## config.mk

```make
export PLATFORM = ihp-sg13g2
export DESIGN_NAME = asr8_seq_flat
export DESIGN_NICKNAME = d
export VERILOG_FILES = /design/src/rtl/asr8_seq_if.sv /design/src/rtl/asr8_seq.sv /design/src/flat_wrapper.sv
export SDC_FILE = /design/constraint.sdc
export NUM_CORES = 1
export LEC_CHECK = 0
export BUFFER_PORTS_ARGS = -buffer_cell sg13g2_buf_2
export CAP_MARGIN = 20
export CORE_ASPECT_RATIO = 1.4
export CORE_UTILIZATION = 45
export CTS_CLUSTER_SIZE = 5
export DETAILED_ROUTE_END_ITERATION = 10
export PLACE_DENSITY = 0.79
export SLEW_MARGIN = 20
export SYNTH_ARGS = -nofsm -noshare
export SYNTH_HDL_FRONTEND = slang
export SYNTH_SLANG_ARGS = --single-unit
```

## constraint.sdc

```tcl
create_clock -name clk -period 1.18 [get_ports clk]
set_input_delay 0.059 -clock clk [delete_from_list [all_inputs] [get_ports clk]]
set_output_delay 0.059 -clock clk [all_outputs]
set_load 0.02 [all_outputs]
```

## src/rtl/asr8_seq_if.sv

```systemverilog
// Request/result bundle for the multi-cycle ASR8 sequencer.
// The controller drives through the master modport and the sequencer answers through the slave modport.
interface asr8_seq_if;
  logic       start;
  logic [7:0] d_in;
  logic [3:0] shamt;
  logic       busy;
  logic       done;
  logic [7:0] d_out;

  modport master (
    output start, d_in, shamt,
    input  busy, done, d_out
  );

  modport slave (
    input  start, d_in, shamt,
    output busy, done, d_out
  );
endinterface

```

## src/rtl/asr8_seq.sv

```systemverilog
// Arithmetic shift right of an 8-bit signed operand by 0..15.
// One 2-bit ASR8 stage is reused, shifting by up to 3 per pass.
module asr8_seq (
  input  logic      clk,
  input  logic      reset,
  asr8_seq_if.slave bus
);

  typedef enum logic [1:0] {
    IDLE  = 2'd0,
    SHIFT = 2'd1,
    DONE  = 2'd2
  } state_t;

  state_t     state_r;
  state_t     state_nx_s;
  logic [7:0] acc_r;
  logic [7:0] acc_nx_s;
  logic [3:0] rem_r;
  logic [3:0] rem_nx_s;
  logic [7:0] d_out_r;
  logic [7:0] d_out_nx_s;
  logic       busy_r;
  logic       done_r;
  logic [1:0] step_s;
  logic [7:0] shifted_s;

  function automatic logic [7:0] asr8(input logic [7:0] a, input logic [1:0] s);
    logic [7:0] r;
    case (s)
      2'd0:    r = a;
      2'd1:    r = {a[7], a[7:1]};
      2'd2:    r = {{2{a[7]}}, a[7:2]};
      2'd3:    r = {{3{a[7]}}, a[7:3]};
      default: r = a;
    endcase
    return r;
  endfunction

  // Per-pass shift amount, limited to what the ASR8 stage can do in one go.
  always_comb begin
    step_s = 2'd0;
    if (rem_r >= 4'd3) begin
      step_s = 2'd3;
    end else begin
      step_s = rem_r[1:0];
    end
  end

  assign shifted_s = asr8(acc_r, step_s);

  // State register.
  always_ff @(posedge clk or posedge reset) begin
    if (reset) begin
      state_r <= IDLE;
    end else begin
      state_r <= state_nx_s;
    end
  end

  // Next-state and datapath update selection.
  always_comb begin
    state_nx_s = state_r;
    acc_nx_s   = acc_r;
    rem_nx_s   = rem_r;
    d_out_nx_s = d_out_r;
    case (state_r)
      IDLE: begin
        if (bus.start) begin
          if (bus.shamt != 4'd0) begin
            acc_nx_s   = bus.d_in;
            rem_nx_s   = bus.shamt;
            state_nx_s = SHIFT;
          end else begin
            d_out_nx_s = bus.d_in;
            state_nx_s = DONE;
          end
        end else begin
          state_nx_s = IDLE;
        end
      end
      SHIFT: begin
        acc_nx_s = shifted_s;
        rem_nx_s = rem_r - {2'b00, step_s};
        if (rem_r == {2'b00, step_s}) begin
          d_out_nx_s = shifted_s;
          state_nx_s = DONE;
        end else begin
          state_nx_s = SHIFT;
        end
      end
      DONE: begin
        state_nx_s = IDLE;
      end
      default: begin
        state_nx_s = IDLE;
      end
    endcase
  end

  // Datapath registers; busy/done are registered from the next state so they track state exactly.
  always_ff @(posedge clk or posedge reset) begin
    if (reset) begin
      acc_r   <= 8'h00;
      rem_r   <= 4'd0;
      d_out_r <= 8'h00;
      busy_r  <= 1'b0;
      done_r  <= 1'b0;
    end else begin
      acc_r   <= acc_nx_s;
      rem_r   <= rem_nx_s;
      d_out_r <= d_out_nx_s;
      busy_r  <= (state_nx_s != IDLE);
      done_r  <= (state_nx_s == DONE);
    end
  end

  assign bus.busy  = busy_r;
  assign bus.done  = done_r;
  assign bus.d_out = d_out_r;

endmodule

```

## src/flat_wrapper.sv

```systemverilog
// flat-port wrapper written by rule: the top's interface ports become plain ports
module asr8_seq_flat 
  (clk, reset, bus_start, bus_d_in, bus_shamt, bus_busy, bus_done, bus_d_out);
  asr8_seq_if bus_i ();
  input  logic clk;
  input  logic reset;
  input wire logic [$bits(bus_i.start)-1:0] bus_start;
  input wire logic [$bits(bus_i.d_in)-1:0] bus_d_in;
  input wire logic [$bits(bus_i.shamt)-1:0] bus_shamt;
  output wire logic [$bits(bus_i.busy)-1:0] bus_busy;
  output wire logic [$bits(bus_i.done)-1:0] bus_done;
  output wire logic [$bits(bus_i.d_out)-1:0] bus_d_out;
  assign bus_i.start = bus_start;
  assign bus_i.d_in = bus_d_in;
  assign bus_i.shamt = bus_shamt;
  assign bus_busy = bus_i.busy;
  assign bus_done = bus_i.done;
  assign bus_d_out = bus_i.d_out;
  asr8_seq u_core (.clk(clk), .reset(reset), .bus(bus_i));
endmodule
```

## ihp-sg13g2_excerpts/config.mk

```make
# Some lines of ihp-sg13g2/config.mk
# A value set with ?= is a default, which the design's own settings replace.
export DONT_USE_CELLS += \
sg13g2_lgcp_1 \
sg13g2_sighold \
sg13g2_slgcp_1 \
sg13g2_dfrbp_2
export MIN_ROUTING_LAYER    ?= Metal2
export MAX_ROUTING_LAYER    ?= Metal5
```

## ihp-sg13g2_excerpts/tech.lef

```lef
# Some lines of ihp-sg13g2/lef/sg13g2_tech.lef
LAYER Metal1
  TYPE ROUTING ;
  DIRECTION HORIZONTAL ;
  PITCH 0.42 ;
  WIDTH 0.16 ;
END Metal1
LAYER Metal2
  TYPE ROUTING ;
  DIRECTION VERTICAL ;
  PITCH 0.48 ;
  WIDTH 0.20 ;
END Metal2
LAYER Metal3
  TYPE ROUTING ;
  DIRECTION HORIZONTAL ;
  PITCH 0.42 ;
  WIDTH 0.20 ;
END Metal3
LAYER Metal4
  TYPE ROUTING ;
  DIRECTION VERTICAL ;
  PITCH 0.48 ;
  WIDTH 0.20 ;
END Metal4
LAYER Metal5
  TYPE ROUTING ;
  DIRECTION HORIZONTAL ;
  PITCH 0.42 ;
  WIDTH 0.20 ;
END Metal5
# Some lines of ihp-sg13g2/lef/sg13g2_stdcell.lef
SITE CoreSite
  CLASS CORE ;
  SIZE 0.48 BY 3.78 ;
END CoreSite
```

## ihp-sg13g2_excerpts/setRC.tcl

```tcl
# Some lines of ihp-sg13g2/setRC.tcl
# kohm/um and pF/um, for estimates until the routed wires are extracted.
set_layer_rc -layer Metal2 -resistance 2.53519E-03 -capacitance 1.69121E-04
set_layer_rc -layer Metal3 -resistance 1.54329E-03 -capacitance 1.82832E-04
set_layer_rc -layer Metal4 -resistance 6.31424E-04 -capacitance 1.66454E-04
set_layer_rc -layer Metal5 -resistance 6.84051E-04 -capacitance 8.57431E-05
set_wire_rc -signal -resistance 2.07259E-03 -capacitance 1.73072E-04
set_wire_rc -clock -resistance 2.48603E-03 -capacitance 1.44812E-04
```

## ihp-sg13g2_excerpts/cells.lib

```liberty
/* Parts of the Liberty data used for synthesis and timing (excerpt, values as in the source). It
   holds, for a selection of cell families, the type with the most instances after synthesis (run
   1). It also covers part of the worst setup path after synthesis (run 1). Delay tables are given
   for some arcs of that path. Everything else is left out. */
/* ihp-sg13g2/lib/sg13g2_stdcell_typ_1p20V_25C.lib */
library (sg13g2_stdcell_typ_1p20V_25C) {
  delay_model : table_lookup;
  capacitive_load_unit (1,pf);
  leakage_power_unit : "1pW";
  time_unit : "1ns";
  voltage_unit : "1V";
  input_threshold_pct_fall : 50;
  input_threshold_pct_rise : 50;
  nom_temperature : 25;
  nom_voltage : 1.2;
  output_threshold_pct_fall : 50;
  output_threshold_pct_rise : 50;
  slew_lower_threshold_pct_fall : 20;
  slew_lower_threshold_pct_rise : 20;
  slew_upper_threshold_pct_fall : 80;
  slew_upper_threshold_pct_rise : 80;
  operating_conditions (sg13g2_stdcell_typ_1p20V_25C) {
    process : 1;
    temperature : 25;
    voltage : 1.2;
  }
  lu_table_template (TIMING_DELAY_7x7ds1) {
    variable_1 : input_net_transition;
    variable_2 : total_output_net_capacitance;
  }
  cell (sg13g2_a21oi_1) {
    area : 9.072;
    cell_leakage_power : 114.477;
    pin (Y) {
      direction : "output";
      function : "!((A1*A2)+B1)";
    }
    pin (A1) {
      direction : "input";
      capacitance : 0.00301392;
      rise_capacitance : 0.00298592;
      fall_capacitance : 0.00304192;
    }
    pin (A2) {
      direction : "input";
      capacitance : 0.00304949;
      rise_capacitance : 0.00309582;
      fall_capacitance : 0.00300316;
    }
    pin (B1) {
      direction : "input";
      capacitance : 0.00287829;
      rise_capacitance : 0.0029488;
      fall_capacitance : 0.00280779;
    }
  }
  cell (sg13g2_dfrbpq_1) {
    area : 48.9888;
    cell_leakage_power : 510.516;
    pin (Q) {
      direction : "output";
      function : "IQ";
    }
    pin (CLK) {
      direction : "input";
      capacitance : 0.00276968;
      rise_capacitance : 0.00296935;
      fall_capacitance : 0.00253673;
    }
    pin (D) {
      direction : "input";
      capacitance : 0.00141962;
      rise_capacitance : 0.00140953;
      fall_capacitance : 0.00142972;
    }
    pin (RESET_B) {
      direction : "input";
      capacitance : 0.00508666;
      rise_capacitance : 0.00509659;
      fall_capacitance : 0.00507838;
    }
    ff (IQ,IQN) {
      clear : "RESET_B'";
      clocked_on : "CLK";
      next_state : "D";
    }
  }
  cell (sg13g2_nand2_1) {
    area : 7.2576;
    cell_leakage_power : 81.2456;
    pin (Y) {
      direction : "output";
      function : "!(A*B)";
    }
    pin (A) {
      direction : "input";
      capacitance : 0.00288593;
      rise_capacitance : 0.00292764;
      fall_capacitance : 0.00284422;
    }
    pin (B) {
      direction : "input";
      capacitance : 0.00297812;
      rise_capacitance : 0.00309603;
      fall_capacitance : 0.0028602;
    }
  }
  cell (sg13g2_nor3_1) {
    area : 9.072;
    pin (Y) {
      direction : "output";
      function : "!(A+B+C)";
      timing () {
        related_pin : "A";
        timing_sense : negative_unate;
        timing_type : combinational;
        cell_rise (TIMING_DELAY_7x7ds1) {
          index_1 ("0.0186, 0.0966, 0.174, 0.3294, 0.6408, 1.263, 2.5074");
          index_2 ("0.001, 0.0234, 0.039, 0.0648, 0.108, 0.18, 0.3");
          values ( \
            "0.0767666, 0.275602, 0.412142, 0.637529, 1.01487, 1.64369, 2.69153", \
            "0.10234, 0.302984, 0.439952, 0.666129, 1.04405, 1.67329, 2.72087", \
            "0.117871, 0.324683, 0.461865, 0.68812, 1.06613, 1.6956, 2.74491", \
            "0.138629, 0.36402, 0.503558, 0.730314, 1.10864, 1.73853, 2.78774", \
            "0.162883, 0.429912, 0.579687, 0.813857, 1.19485, 1.82446, 2.87327", \
            "0.189889, 0.530382, 0.701577, 0.958264, 1.3575, 1.99605, 3.04455", \
            "0.23146, 0.67351, 0.885641, 1.18532, 1.63072, 2.31122, 3.38852" \
          );
        }
      }
    }
    pin (A) {
      direction : "input";
      capacitance : 0.00301098;
      rise_capacitance : 0.00297013;
      fall_capacitance : 0.00305182;
    }
    pin (B) {
      direction : "input";
      capacitance : 0.00302226;
      rise_capacitance : 0.00301265;
      fall_capacitance : 0.00303188;
    }
    pin (C) {
      direction : "input";
      capacitance : 0.00289876;
      rise_capacitance : 0.00297618;
      fall_capacitance : 0.00282134;
    }
  }
  cell (sg13g2_o21ai_1) {
    area : 9.072;
    cell_leakage_power : 126.64;
    pin (Y) {
      direction : "output";
      function : "!((A1+A2)*B1)";
      timing () {
        related_pin : "A1";
        timing_sense : negative_unate;
        timing_type : combinational;
        cell_fall (TIMING_DELAY_7x7ds1) {
          index_1 ("0.0186, 0.0966, 0.174, 0.3294, 0.6408, 1.263, 2.5074");
          index_2 ("0.001, 0.0234, 0.039, 0.0648, 0.108, 0.18, 0.3");
          values ( \
            "0.0463427, 0.141384, 0.206096, 0.312835, 0.491527, 0.788969, 1.28459", \
            "0.0732122, 0.176555, 0.241735, 0.348663, 0.527427, 0.824863, 1.32033", \
            "0.089886, 0.206298, 0.274053, 0.382101, 0.560917, 0.858647, 1.35448", \
            "0.11147, 0.254549, 0.329951, 0.444608, 0.626838, 0.925009, 1.42063", \
            "0.137592, 0.328458, 0.419869, 0.550991, 0.749079, 1.05726, 1.55546", \
            "0.166737, 0.433131, 0.552685, 0.716619, 0.949946, 1.29328, 1.81636", \
            "0.199399, 0.565233, 0.732938, 0.954609, 1.25187, 1.66783, 2.264" \
          );
        }
      }
    }
    pin (A1) {
      direction : "input";
      capacitance : 0.00337155;
      rise_capacitance : 0.00346418;
      fall_capacitance : 0.00327892;
    }
    pin (A2) {
      direction : "input";
      capacitance : 0.0033406;
      rise_capacitance : 0.00352754;
      fall_capacitance : 0.00315366;
    }
    pin (B1) {
      direction : "input";
      capacitance : 0.00320963;
      rise_capacitance : 0.00329962;
      fall_capacitance : 0.00311964;
    }
  }
}
```

# Yosys cells after proc, flatten, opt, wreduce, memory -nomap -nowiden
# Cells that the tools add are included.
# classes
n_addsub,1
n_reduce_logical,7
eq_ne,10
muxes,16
magnitude_cmp,1
# ops
operator,count
$mux 8,5
$pmux 8 s2,2
$pmux 8 s4,1
$mux 2,4
$mux 4,2
$pmux 4 s2,1
$eq 2x2->1 const B,3
$eq 2x1->1 const B,2
$eq 4x2->1,1
$ge 4x2->1 const B,1
$logic_not 2->1,2
$ne 2x1->1 const B,2
$ne 2x2->1 const B,2
$pmux 2 s2,1
$reduce_and 4->1,1
$reduce_bool 2->1,2
$reduce_bool 4->1,1
$sub 4x2->4,1
$reduce_and 3->1,1
# word_totals
inputBits,15
elab_cells,41
output_inout_bits,10
register_bits,24

# Depth between registers and ports, before layout
# Gate-level depths: netlist (run 1).
# logic_depth
word_depth,6
mapped_depth,6
ltp_nobuf,4

# Least setup slack after synthesis (run 1)
# Ideal clock, no wire load.
# synth_path
path_type,register to register
from,reg u_core.rem_r[3]
to,reg u_core.acc_r[5]
arrival_time_ps,798
t_required_ps,1057
n_path_buf,0
slack_ps,258
path_stages_with_launch,5
setup_ps,123
path_cell_list,dfrbpq_1 > nor3_1 > mux2_1 > nor2_1 > o21ai_1
# synth_between
elab_chain_len,5
elab_cells_between_ends,8
classes_between,order compare (1); eq/ne (3); mux (3); reduce/logical (1)
# synth_rtl
item,line,text
from (decl),asr8_seq.sv:19,logic [3:0] rem_r;
from (signal assigned),asr8_seq.sv:111,rem_r <= rem_nx_s;
$ge 4x2->1 (*),asr8_seq.sv:43,if (rem_r >= 4'd3) begin
$mux 2 (*),asr8_seq.sv:43,
"$eq 2x2->1, or another cell as far along",asr8_seq.sv:30,case (s)
$pmux 8 s4 (*),asr8_seq.sv:30,
$pmux 8 s2 (*),asr8_seq.sv:67,case (state_r)
to (signal assigned),asr8_seq.sv:110,acc_r <= acc_nx_s;
to (decl),asr8_seq.sv:17,logic [7:0] acc_r;
# Mark *: on every way between the ends. The rest lies on a longest branch, timed or not. The select of a mux whose other input is x is not followed.
# A chain may end at the register's enable or synchronous reset.

# Worst setup path in the final report (run 1)
# layout_path
from,reg u_core.state_r[0]
to,"reg u_core.d_out_r[0], in the netlist u_core.bus.d_out[0]"
# layout_between
elab_chain_len,3
elab_cells_between_ends,8
classes_between,eq/ne (4); mux (1); reduce/logical (3)
# layout_rtl
item,line,text
from (decl),asr8_seq.sv:15,state_t state_r;
from (signal assigned),asr8_seq.sv:57,state_r <= state_nx_s;
$eq 2x1->1 / $logic_not 2->1 (equally long branches),asr8_seq.sv:67,
"$ne 2x1->1 (no source line), or another cell as far along",--,
$reduce_and 4->1 (no source line),--,
to (signal assigned),asr8_seq.sv:112,d_out_r <= d_out_nx_s;
to (decl),asr8_seq.sv:21,logic [7:0] d_out_r;
# Several ways; a longest one is shown, not always the timed one.

# Use of the excerpt's cells after synthesis (run 1)
# synth_cells_by_type
cell_type,count,area_um2
o21ai_1,39,353.8
dfrbpq_1,23,1126.7
nand2_1,12,87.1
a21oi_1,11,99.8
nor3_1,6,54.4
types not in the excerpt (25),74,856.4
all cells,165,2578.2

# Slew, load and delay along the worst setup path after synthesis (run 1)
# Ideal clock, no wire load.
# synth_path_start
path_type,register to register
launch_clk_at_ns,0.0000
# synth_path_arcs
cell_type,arc,edges,input_slew_ns,fanout,load_cap_pF,arc_delay_ns,t_out_ns
dfrbpq_1,CLK -> Q,rise -> fall,0.0000,8,0.0231,0.1993,0.1993
nor3_1,A -> Y,fall -> rise,0.0778,5,0.0170,0.2390,0.4383
mux2_1,S -> X,rise -> fall,0.2489,1,0.0028,0.2134,0.6517
nor2_1,B -> Y,fall -> rise,0.0354,2,0.0069,0.0761,0.7278
o21ai_1,A1 -> Y,rise -> fall,0.0826,1,0.0014,0.0703,0.7982
# synth_path_end
arrival_time_ns,0.7982
t_required_ns,1.0565
slack_ns,0.2584

==> results.md, run 1 <==
* Outcome: finished, final reports clean
* Routability cong. at 0.4855
* Worst path depth at 7
* Max_slew headroom at 84.45%
* Final hold violations at 0
* Cell Rows at 23
* HPWL after DPL at 4082 um
* CP Max Fanout at 8
* Total I/O pin count at 25
* Area Growth Syn to Fin at 13.93%
* Net Sw Frac at 34.10%
* Max-fanout violation count at 0
* Number of antenna violations at the first check in global routing at 0
* First-pass GRT wire length at 8316 um
* Clock power share at 8.4%
* TritonCTS Buffers at 5
* Crit path launch: u_core.state_r[0]
* Synthesis-stage register bit count at 23
* Max Clk Rate at 940.0 MHz
* Most frequent CP cell: o21ai_1
* Maximum clock insertion buffer count at 2
* Number of setup buffers added after CTS at 0
* Gate power share at 43.4%
* Post-route ant nets at 0
* Crit path largest cell delay at 0.23 ns
* Vias in the first global route at 1320
* Iter 0 DRT Violations at 65
* Slowest CP cell: dfrbpq_1
* Synth area leaders: dfrbpq_1 44%, o21ai_1 14%, mux2_1 7.0%, a21oi_1 3.9%, nand2_1 3.4%
* Die Area at 12330 sq um
* Fin crit period at 1.064 ns
* GRT overflow at 0
* Post-synth top cells: 39 x o21ai_1, 23 x dfrbpq_1, 12 x nand2_1
* Setup ws final at 0.1162 ns
* Core area at 5509 sq um
* Count leader, synth: o21ai_1
* Post_cts resized at 0
* I/O Buffers at 24
* Top-area cell type share of the netlist area at 43.70%
* Worst path top cell family by delay: buffers and inverters
* Post-synth top flop: dfrbpq_1
* Routed vias at 1373
* Max-cap violations at 0
* Tot GR Track Use at 6.099%
* RSZ-0062 raised after global routing: false
* Initial core utilization at 46.81%
* Share of cells above drive strength 1 at 19.23%
* Root Driver: buf_4
* Register share of total power at 48.2%
* Reg2Reg Launch Point: u_core.state_r[0]
* # Taps at 0
* Sw power at 0.001300 W
* Ant. Diodes at 0
* Int Pwr at 0.002511 W
* Final wirelength at 5078 um
* Netlist cell types at 30
* CP required at 1.24 ns
* Synth Area per Inst at 15.63 sq um
* Fin Setup TNS at 0 ns
* Max H-tree Level at 2
* Die width at 98.97 um
* Clk_skew at 0.002991 ns
* Crit end category: flip-flop
* Hold_sp: bus_d_in[1]
* Min-delay worst type: in2reg
* Maximum vdd drop at 6.447 mV
* Drt drc at 0
* CP Cell Sequence: buf_8 > nor2b_1 > a22oi_1 > buf_2 > buf_1 > o21ai_1 > o21ai_1
* Post-Syn Instances at 165
* Place WS at 0.1152 ns
* Crit Path Category: reg2reg
* R2R cell count at 7
* Pin count of the biggest net entering global routing at 9
* Die Span Y at 124.6 um
* CTS sink cnt at 23
* Sequential-to-total area share from yosys stat at 43.70%
* Avg WL per Cell at 24.41 um
* Power per cell area at 1297 nW/um^2
* Fin crit share at 90.15%
* Via/cell ratio at 6.601
* Hold Path Stages at 3
* Clock-pin slew on the worst setup and hold paths at 0.04 ns
* Buf+Inv Stages, Crit Path at 3
* Worst Path Arrival at 1.12 ns
* Yosys top cell by area: dfrbpq_1
* Startpoint Class: flip-flop
* Nets@finish at 224
* Final setup violating endpoints at 0
* Leakage power at 170.1 nW
* Pins Over Slew Limit at 0
* Later-pin clock latency in the skew report at 0.19 ns
* Cell Area, Synth at 2578 sq um
* Synth warnings at 1
* Least-Margin Pin Slew at 0.3899 ns
* CTS tree: done
* Pre-Repair DR Iteration Count at 4
* Hold_buf cts at 0
* Post-synth net total at 180
## final cells by class
class / instances / area (sq um)
fillers: 343 / 2571
multi-input cells: 127 / 1301
flip-flops and latches: 23 / 1127
repair buffers: 46 / 399.2
clock buffers: 5 / 72.58
inverters: 6 / 32.66
clock inverters: 1 / 5.443
## layer usage
metal / part of all wire [%] / up-vias / GRT usage (%) / wire [um]
Metal5: 0 / - / 0 / 0
Metal4: 6.4 / 0 / 0 / 326
Metal3: 37 / 59 / 7.906 / 1879
Metal2: 57 / 611 / 17.51 / 2872
Metal1: - / 703 / - / -
## through the flow
step | area (sq um) | util, % | hold WS (ns) | total power [W] | instances
2_1_floorplan | 2578 | - | 0.1727 | 0.003027 | 165
3_3_place_gp | 2859 | 51.91 | 0.2639 | 0.003463 | 202
3_5_place_dp | 2859 | 51.91 | 0.2505 | 0.003504 | 202
4_1_cts | 2938 | 53.33 | 0.04994 | 0.003824 | 208
5_1_grt | 2938 | 53.33 | 0.05540 | 0.004073 | 208
6_report | 2938 | 53.33 | 0.05756 | 0.003811 | 208
## path summary, 6_finish.rpt
| path | endpoint | slack (ns) |
|---|---|---|
| worst max-delay path | u_core.bus.d_out[0] | 0.12 |
| worst min-delay path | u_core.acc_r[1] | 0.06 |
| worst max register to register | u_core.bus.d_out[0] | 0.12 |
| worst min register to register | u_core.bus.d_out[5] | 0.29 |
| max in group asynchronous | u_core.acc_r[1] | 0.66 |
| min in group asynchronous | u_core.acc_r[7] | 0.20 |
## cells by family (layout without fill, tap and decap cells)
logic type      count (synthesis)  in the layout  share of synthesized area (%)
simple gates                   60             60                          22.24
compound gates                 57             57                          21.18
flops                          23             23                          43.70
buf+inv                        15             58                          5.841
mux                            10             10                          7.037
## worst reg2reg max path: stages, from the launching register on
cell and delay [ns]:
dfrbpq_1 0.23, buf_8 0.11, nor2b_1 0.03, a22oi_1 0.15, buf_2 0.17, buf_1 0.11
o21ai_1 0.08, o21ai_1 0.06
## placed cells by master (no fill, tap or decap), drive strengths merged, types with 2 or more instances in the layout
master,synthesis,final
nor2,7,7
and4,4,4
a21o,3,3
or2,6,6
nor2b,3,3
nor3,6,6
nand2b,6,6
inv,6,7
nand2,12,12
dfrbpq,23,23
o21ai,39,39
nand3,8,8
a21oi,12,12
mux2,10,10
a221oi,2,2
buf,9,51
nor4,2,2
## power by group through the flow
stage | Sequential, W | Clock [W] | Combinational [W]
after floorplan | 0.00186 | 0 | 0.00117
after global placement | 0.00185 | 0 | 0.00162
after detailed placement | 0.00186 | 0 | 0.00165
after CTS | 0.00184 | 0.000327 | 0.00166
after global routing | 0.00188 | 0.000356 | 0.00183
final | 0.00184 | 0.000319 | 0.00165
## flip-flops by register name, summed over array words and instances (netlist names)
signal	cells
u_core.bus.d_out	8
u_core.bus.done	1
u_core.rem_r	4
u_core.state_r	1
u_core.acc_r	8
u_core.bus.busy	1
(Power assumes the default switching activity.)
==> run 2: changes to the inputs <==
--- a/config.mk
+++ b/config.mk
@@ -5,13 +5,14 @@
 export SDC_FILE = /design/constraint.sdc
 export NUM_CORES = 1
 export LEC_CHECK = 0
-export BUFFER_PORTS_ARGS = -buffer_cell sg13g2_buf_2
 export CAP_MARGIN = 20
 export CORE_ASPECT_RATIO = 1.4
+export CORE_MARGIN = 20
 export CORE_UTILIZATION = 45
 export CTS_CLUSTER_SIZE = 5
 export DETAILED_ROUTE_END_ITERATION = 10
-export PLACE_DENSITY = 0.79
+export DONT_BUFFER_PORTS = 1
+export PLACE_DENSITY = 0.73
 export SLEW_MARGIN = 20
 export SYNTH_ARGS = -nofsm -noshare
 export SYNTH_HDL_FRONTEND = slang
==> constraint.sdc (replaced) <==
create_clock -name clk -period 1 [get_ports clk]
set_input_delay 0.05 -clock clk [delete_from_list [all_inputs] [get_ports clk]]
set_output_delay 0.05 -clock clk [all_outputs]
set_load 0.02 [all_outputs]
==> results.md, run 2 (synthesis results as in run 1) <==
* Fin crit share at 98.81%
* Max_slew headroom at 82.92%
* RR Endpoint: u_core.bus.d_out[3]
* CTS tree: done
* TritonCTS Buffers at 5
* Cell Rows at 22
* Maximum vdd drop at 10.05 mV
* Die Span Y at 129.6 um
* Post-route cell area at 2983 sq um
* Total power at 0.004625 W
* Nets@finish at 223
* Worst Path Arrival at 1.04 ns
* Vias in the first global route at 1321
* Total I/O pin count at 25
* Pre-Repair DR Iteration Count at 4
* I/O Buffers at 0
* Area Growth Syn to Fin at 15.69%
* Crit path launch: u_core.rem_r[3]
* Avg WL per Cell at 26.65 um
* Placed cells at 188
* Routed vias at 1360
* Metal2 WL at 3122 um
* Worst reg-to-reg setup slack at 0.01 ns
* CP required at 1.05 ns
* Least-Margin Pin Slew at 0.4282 ns
* Worst setup endpoint: u_core.bus.d_out[3]
* Max Clk Rate at 1012 MHz
* Drt drc at 0
* Final wirelength at 5516 um
* Final setup violating endpoints at 0
* Max-fanout violation count at 0
* Max-cap violations at 0
* Number of antenna violations at the first check in global routing at 0
* Max H-tree Level at 2
* Place WS at -0.04142 ns
* Die width at 104.0 um
* Setup ws final at 0.01187 ns
* Die Area at 13470 sq um
* Clock-pin slew on the worst setup and hold paths at 0.04 ns
* Final hold violations at 0
* Maximum clock insertion buffer count at 2
* Outcome: finished, final reports clean
* Min-delay worst type: in2reg
* Fin crit period at 0.9881 ns
* Root Driver: buf_4
* Fin util at 56.61%
* # Taps at 0
* Initial core utilization at 48.93%
* CP Max Fanout at 6
* Commonest cells after routing, fill and taps aside: 39 x o21ai_1, 25 x buf_1, 19 x dfrbpq_1
* Iter 0 DRT Violations at 136
* Clk_skew at 0.006498 ns
* Via/cell ratio at 6.570
* Pins Over Slew Limit at 0
* Fillers at 279
* Share of cells above drive strength 1 at 16.43%
* Startpoint Class: flip-flop
* HPWL after DPL at 4221 um
* Routability cong. at 0.5024
* GRT overflow at 0
* Later-pin clock latency in the skew report at 0.19 ns
* Ant. Diodes at 0
* Most common cell after layout, fill and taps aside: o21ai_1
* Power per cell area at 1551 nW/um^2
* Pin count of the biggest net entering global routing at 9
* DR WL Metal3 at 2054 um
* R2R cell count at 6
* RSZ-0062 raised after global routing: true
* Crit end category: flip-flop
* Routed wl Metal4 at 339 um
* Core area at 5269 sq um
* Layout Cells excl Fill at 207
* Placed Area at 2709 sq um
* CTS sink cnt at 23
* Leakage power at 161.6 nW
* First-pass GRT wire length at 8568 um
* Reg2Reg Launch Point: u_core.rem_r[3]
* Post-route ant nets at 0
* Tot GR Track Use at 5.897%
* Crit Path Category: reg2reg
[run 2: metrics by stage]
step / hold slack, ns / setup TNS (ns)
global placement: 0.1784 / 0
finish: 0.008031 / 0
global route: 0.01593 / -0.09489
CTS: 0.008456 / 0
detailed placement: 0.1723 / -0.05756
floorplan: 0.1637 / 0
[run 2: what timing repair did]
item / 4_1_cts / 5_1_grt
resized for setup: 4 / 9
pin swaps: 3 / 6
setup buffers: 1 / 7
hold buffers: 6 / 0
hold endpoints to repair: 6 / 0
setup endpoints to repair: 5 / 15
[run 2: power by group]
part / internal, W / switching (W)
Sequential: 0.00191 / 0.000400
Clock: 0.000187 / 0.000192
Combinational: 0.000933 / 0.00101
[run 2: worst min path at each step]
stage	to	slack, ns	from	cells past startpoint
after floorplan	u_core.state_r[0]	0.16	bus_start	2
after detailed placement	u_core.acc_r[0]	0.17	bus_d_in[0]	2
after CTS	u_core.rem_r[0]	0.008	bus_shamt[0]	2
after global routing	u_core.rem_r[2]	0.02	bus_start	2
final	u_core.rem_r[2]	0.008	bus_start	2
after global placement	u_core.acc_r[1]	0.18	bus_d_in[1]	2
[run 2: critical path: stages, from the launching register on]
cell and delay [ns]:
dfrbpq_2 0.22, or2_1 0.14, buf_1 0.09, o21ai_1 0.10, a221oi_1 0.08, buf_2 0.10
o21ai_1 0.10
[run 2: final cells by class]
| type | instances | area, sq um | share of cell area (%) |
|---|---|---|---|
| Multi-Input combinational cell | 127 | 1321 | 44.28 |
| Sequential cell | 23 | 1134 | 38.02 |
| Timing Repair Buffer | 45 | 417.3 | 13.99 |
| Clock buffer | 5 | 72.58 | 2.433 |
| Inverter | 6 | 32.66 | 1.095 |
| Clock inverter | 1 | 5.443 | 0.1825 |
[run 2: routing by layer]
layer / up-vias / part of all wire (%) / GRT usage (%)
Metal3: 60 / 37 / 7.301
Metal2: 606 / 57 / 17.38
Metal4: 0 / 6.1 / 0.5656
Metal5: - / 0 / 0
Metal1: 694 / - / -
==> run 3: changes to the inputs <==
--- a/config.mk
+++ b/config.mk
@@ -6,13 +6,13 @@
 export NUM_CORES = 1
 export LEC_CHECK = 0
 export CAP_MARGIN = 20
-export CORE_ASPECT_RATIO = 1.4
 export CORE_MARGIN = 20
-export CORE_UTILIZATION = 45
+export CORE_UTILIZATION = 50
+export CTS_BUF_LIST = sg13g2_buf_2
 export CTS_CLUSTER_SIZE = 5
 export DETAILED_ROUTE_END_ITERATION = 10
 export DONT_BUFFER_PORTS = 1
-export PLACE_DENSITY = 0.73
+export PLACE_DENSITY = 0.79
 export SLEW_MARGIN = 20
 export SYNTH_ARGS = -nofsm -noshare
 export SYNTH_HDL_FRONTEND = slang
==> constraint.sdc (replaced) <==
create_clock -name clk -period 1 [get_ports clk]
set_input_delay 0.15 -clock clk [delete_from_list [all_inputs] [get_ports clk]]
set_output_delay 0.15 -clock clk [all_outputs]
set_load 0.02 [all_outputs]
==> results.md, run 3 (synthesis results as in run 1) <==
* Drt drc at 0
* HPWL after DPL at 4229 um
* Vias in the first global route at 1332
* Final setup violating endpoints at 0
* Most common cell after layout, fill and taps aside: o21ai_1
* I/O Buffers at 0
* Power per cell area at 1570 nW/um^2
* Fin crit period at 0.9646 ns
* Number of antenna violations at the first check in global routing at 0
* CP required at 1.07 ns
* Die Area at 12500 sq um
* CTS sink cnt at 23
* Hold_ws at 0.06851 ns
* Fin crit share at 96.46%
* Post-route ant nets at 0
* Routed vias at 1426
* Max-fanout violation count at 0
* Gate power share at 43.9%
* Crit end category: flip-flop
* Maximum vdd drop at 18.58 mV
* Max-cap violations at 0
* Initial core utilization at 52.98%
* Most frequent CP cell: o21ai_1
* Clock-pin slew on the worst setup and hold paths at 0.07 ns
* Placed cells at 185
* CP Max Fanout at 8
* Hold_buf cts at 0
* Nets@finish at 224
* Cell Rows at 18
* Max H-tree Level at 2
* Fillers at 265
* Pins Over Slew Limit at 0
* Tot GR Track Use at 6.199%
* Ant. Diodes at 0
* Placed Area at 2723 sq um
* Max_slew headroom at 90.20%
* Worst reg-to-reg setup slack at 0.04 ns
* R2R cell count at 6
* Final hold violations at 0
* Worst path depth at 6
* Crit path launch: u_core.rem_r[3]
* Root Driver: buf_2
* Die width at 111.8 um
* CTS tree: done
* Slowest CP cell: dfrbpq_2
* Die Span Y at 111.8 um
* Startpoint Class: flip-flop
* Pin count of the biggest net entering global routing at 9
* Final wirelength at 5483 um
* Area Growth Syn to Fin at 14.71%
* Avg WL per Cell at 26.36 um
* Worst setup endpoint: u_core.bus.d_out[4]
* Sequential Area at 1136 sq um
* Place WS at -0.02592 ns
* Min-delay worst type: in2reg
* Core area at 4866 sq um
* RSZ-0062 raised after global routing: true
* Leakage power at 134.5 nW
* First-pass GRT wire length at 8431 um
* TritonCTS Buffers at 5
* Reg2Reg Launch Point: u_core.rem_r[3]
* Layout Cells excl Fill at 208
* Outcome: finished, final reports clean
* Net Sw Frac at 35.04%
* Via/cell ratio at 6.856
* Iter 0 DRT Violations at 107
* Register share of total power at 49.9%
* GRT overflow at 0
* Crit path largest cell delay at 0.25 ns
* Crit Path Category: reg2reg
* CP Cell Sequence: nor2_2 > a22oi_1 > buf_2 > buf_1 > o21ai_1 > o21ai_1
* Worst Path Arrival at 1.03 ns
* Post-route cell area at 2957 sq um
* Max Clk Rate at 1037 MHz
* Share of cells above drive strength 1 at 14.42%
* Setup ws final at 0.03543 ns
* Worst path top cell family by delay: compound AO/OA/AOI/OAI gates
* Int Pwr at 0.003015 W
* Pre-Repair DR Iteration Count at 4
* Clock power share at 6.2%
* Maximum clock insertion buffer count at 2
* Buf+Inv Stages, Crit Path at 2
* RR Endpoint: u_core.bus.d_out[4]
* Multi-input gate area in the final layout at 1332 sq um
* Clk_skew at 0.006898 ns
* Later-pin clock latency in the skew report at 0.20 ns
* Sw power at 0.001627 W
* Total I/O pin count at 25
* Commonest cells after routing, fill and taps aside: 39 x o21ai_1, 38 x buf_1, 18 x dfrbpq_1
* # Taps at 0
* Least-Margin Pin Slew at 0.2457 ns
* Routability cong. at 0.5058
==> run 3: changes by cell type in the layout (fill, tap and decap cells not counted), sizes merged <==
| cell | before | now |
|---|---|---|
| buf | 44 | 51 |
| dlygate4sd3 | 6 | 0 |
==> run 3: area by class of cell <==
| type | instances | area share, % |
|---|---|---|
| Clock buffer | 5 | 1.534 |
| Clock inverter | 1 | 0.1840 |
| Timing Repair Buffer | 46 | 13.74 |
| Multi-Input combinational cell | 127 | 45.03 |
| Inverter | 6 | 1.104 |
| Sequential cell | 23 | 38.40 |
==> run 3: power groups by stage <==
stage	registers, W	clock network, W	logic, W
CTS	0.00232	0.000298	0.00183
global route	0.00238	0.000337	0.00224
detailed placement	0.00232	0	0.00180
floorplan	0.00219	0	0.00138
global placement	0.00231	0	0.00173
finish	0.00231	0.000289	0.00204
==> run 3: worst min path at each step <==
stage / start / end / slack [ns] / cells past startpoint
final: bus_start / u_core.state_r[0] / 0.07 / 2
after detailed placement: bus_start / u_core.state_r[0] / 0.27 / 2
after global placement: bus_d_in[2] / u_core.acc_r[2] / 0.27 / 2
after global routing: bus_d_in[0] / u_core.acc_r[0] / 0.04 / 2
after CTS: bus_d_in[2] / u_core.acc_r[2] / 0.06 / 2
after floorplan: bus_start / u_core.state_r[0] / 0.26 / 2
==> run 3: through the flow <==
stage	total power [W]	TNS, ns	util (%)
floorplan	0.003572	0	-
global placement	0.004038	0	55.97
detailed placement	0.004126	-0.05198	55.97
CTS	0.004443	0	57.49
global route	0.004952	-0.05306	60.78
finish	0.004642	0	60.78
==> run 3: routing by layer <==
layer   global-route usage (%)  wire length [um]
Metal2                   15.46              2819
Metal5                       0                 0
Metal4                  0.1177               308
Metal3                   9.948              2355
==> run 3: timing repair <==
| item | CTS | global route |
|---|---|---|
| resized for setup | 4 | 7 |
| setup buffers | 2 | 15 |
| endpoints found under the hold margin | 0 | 0 |
| pin swaps | 1 | 3 |
| cloned | 0 | 0 |
| setup endpoints to repair | 5 | 15 |
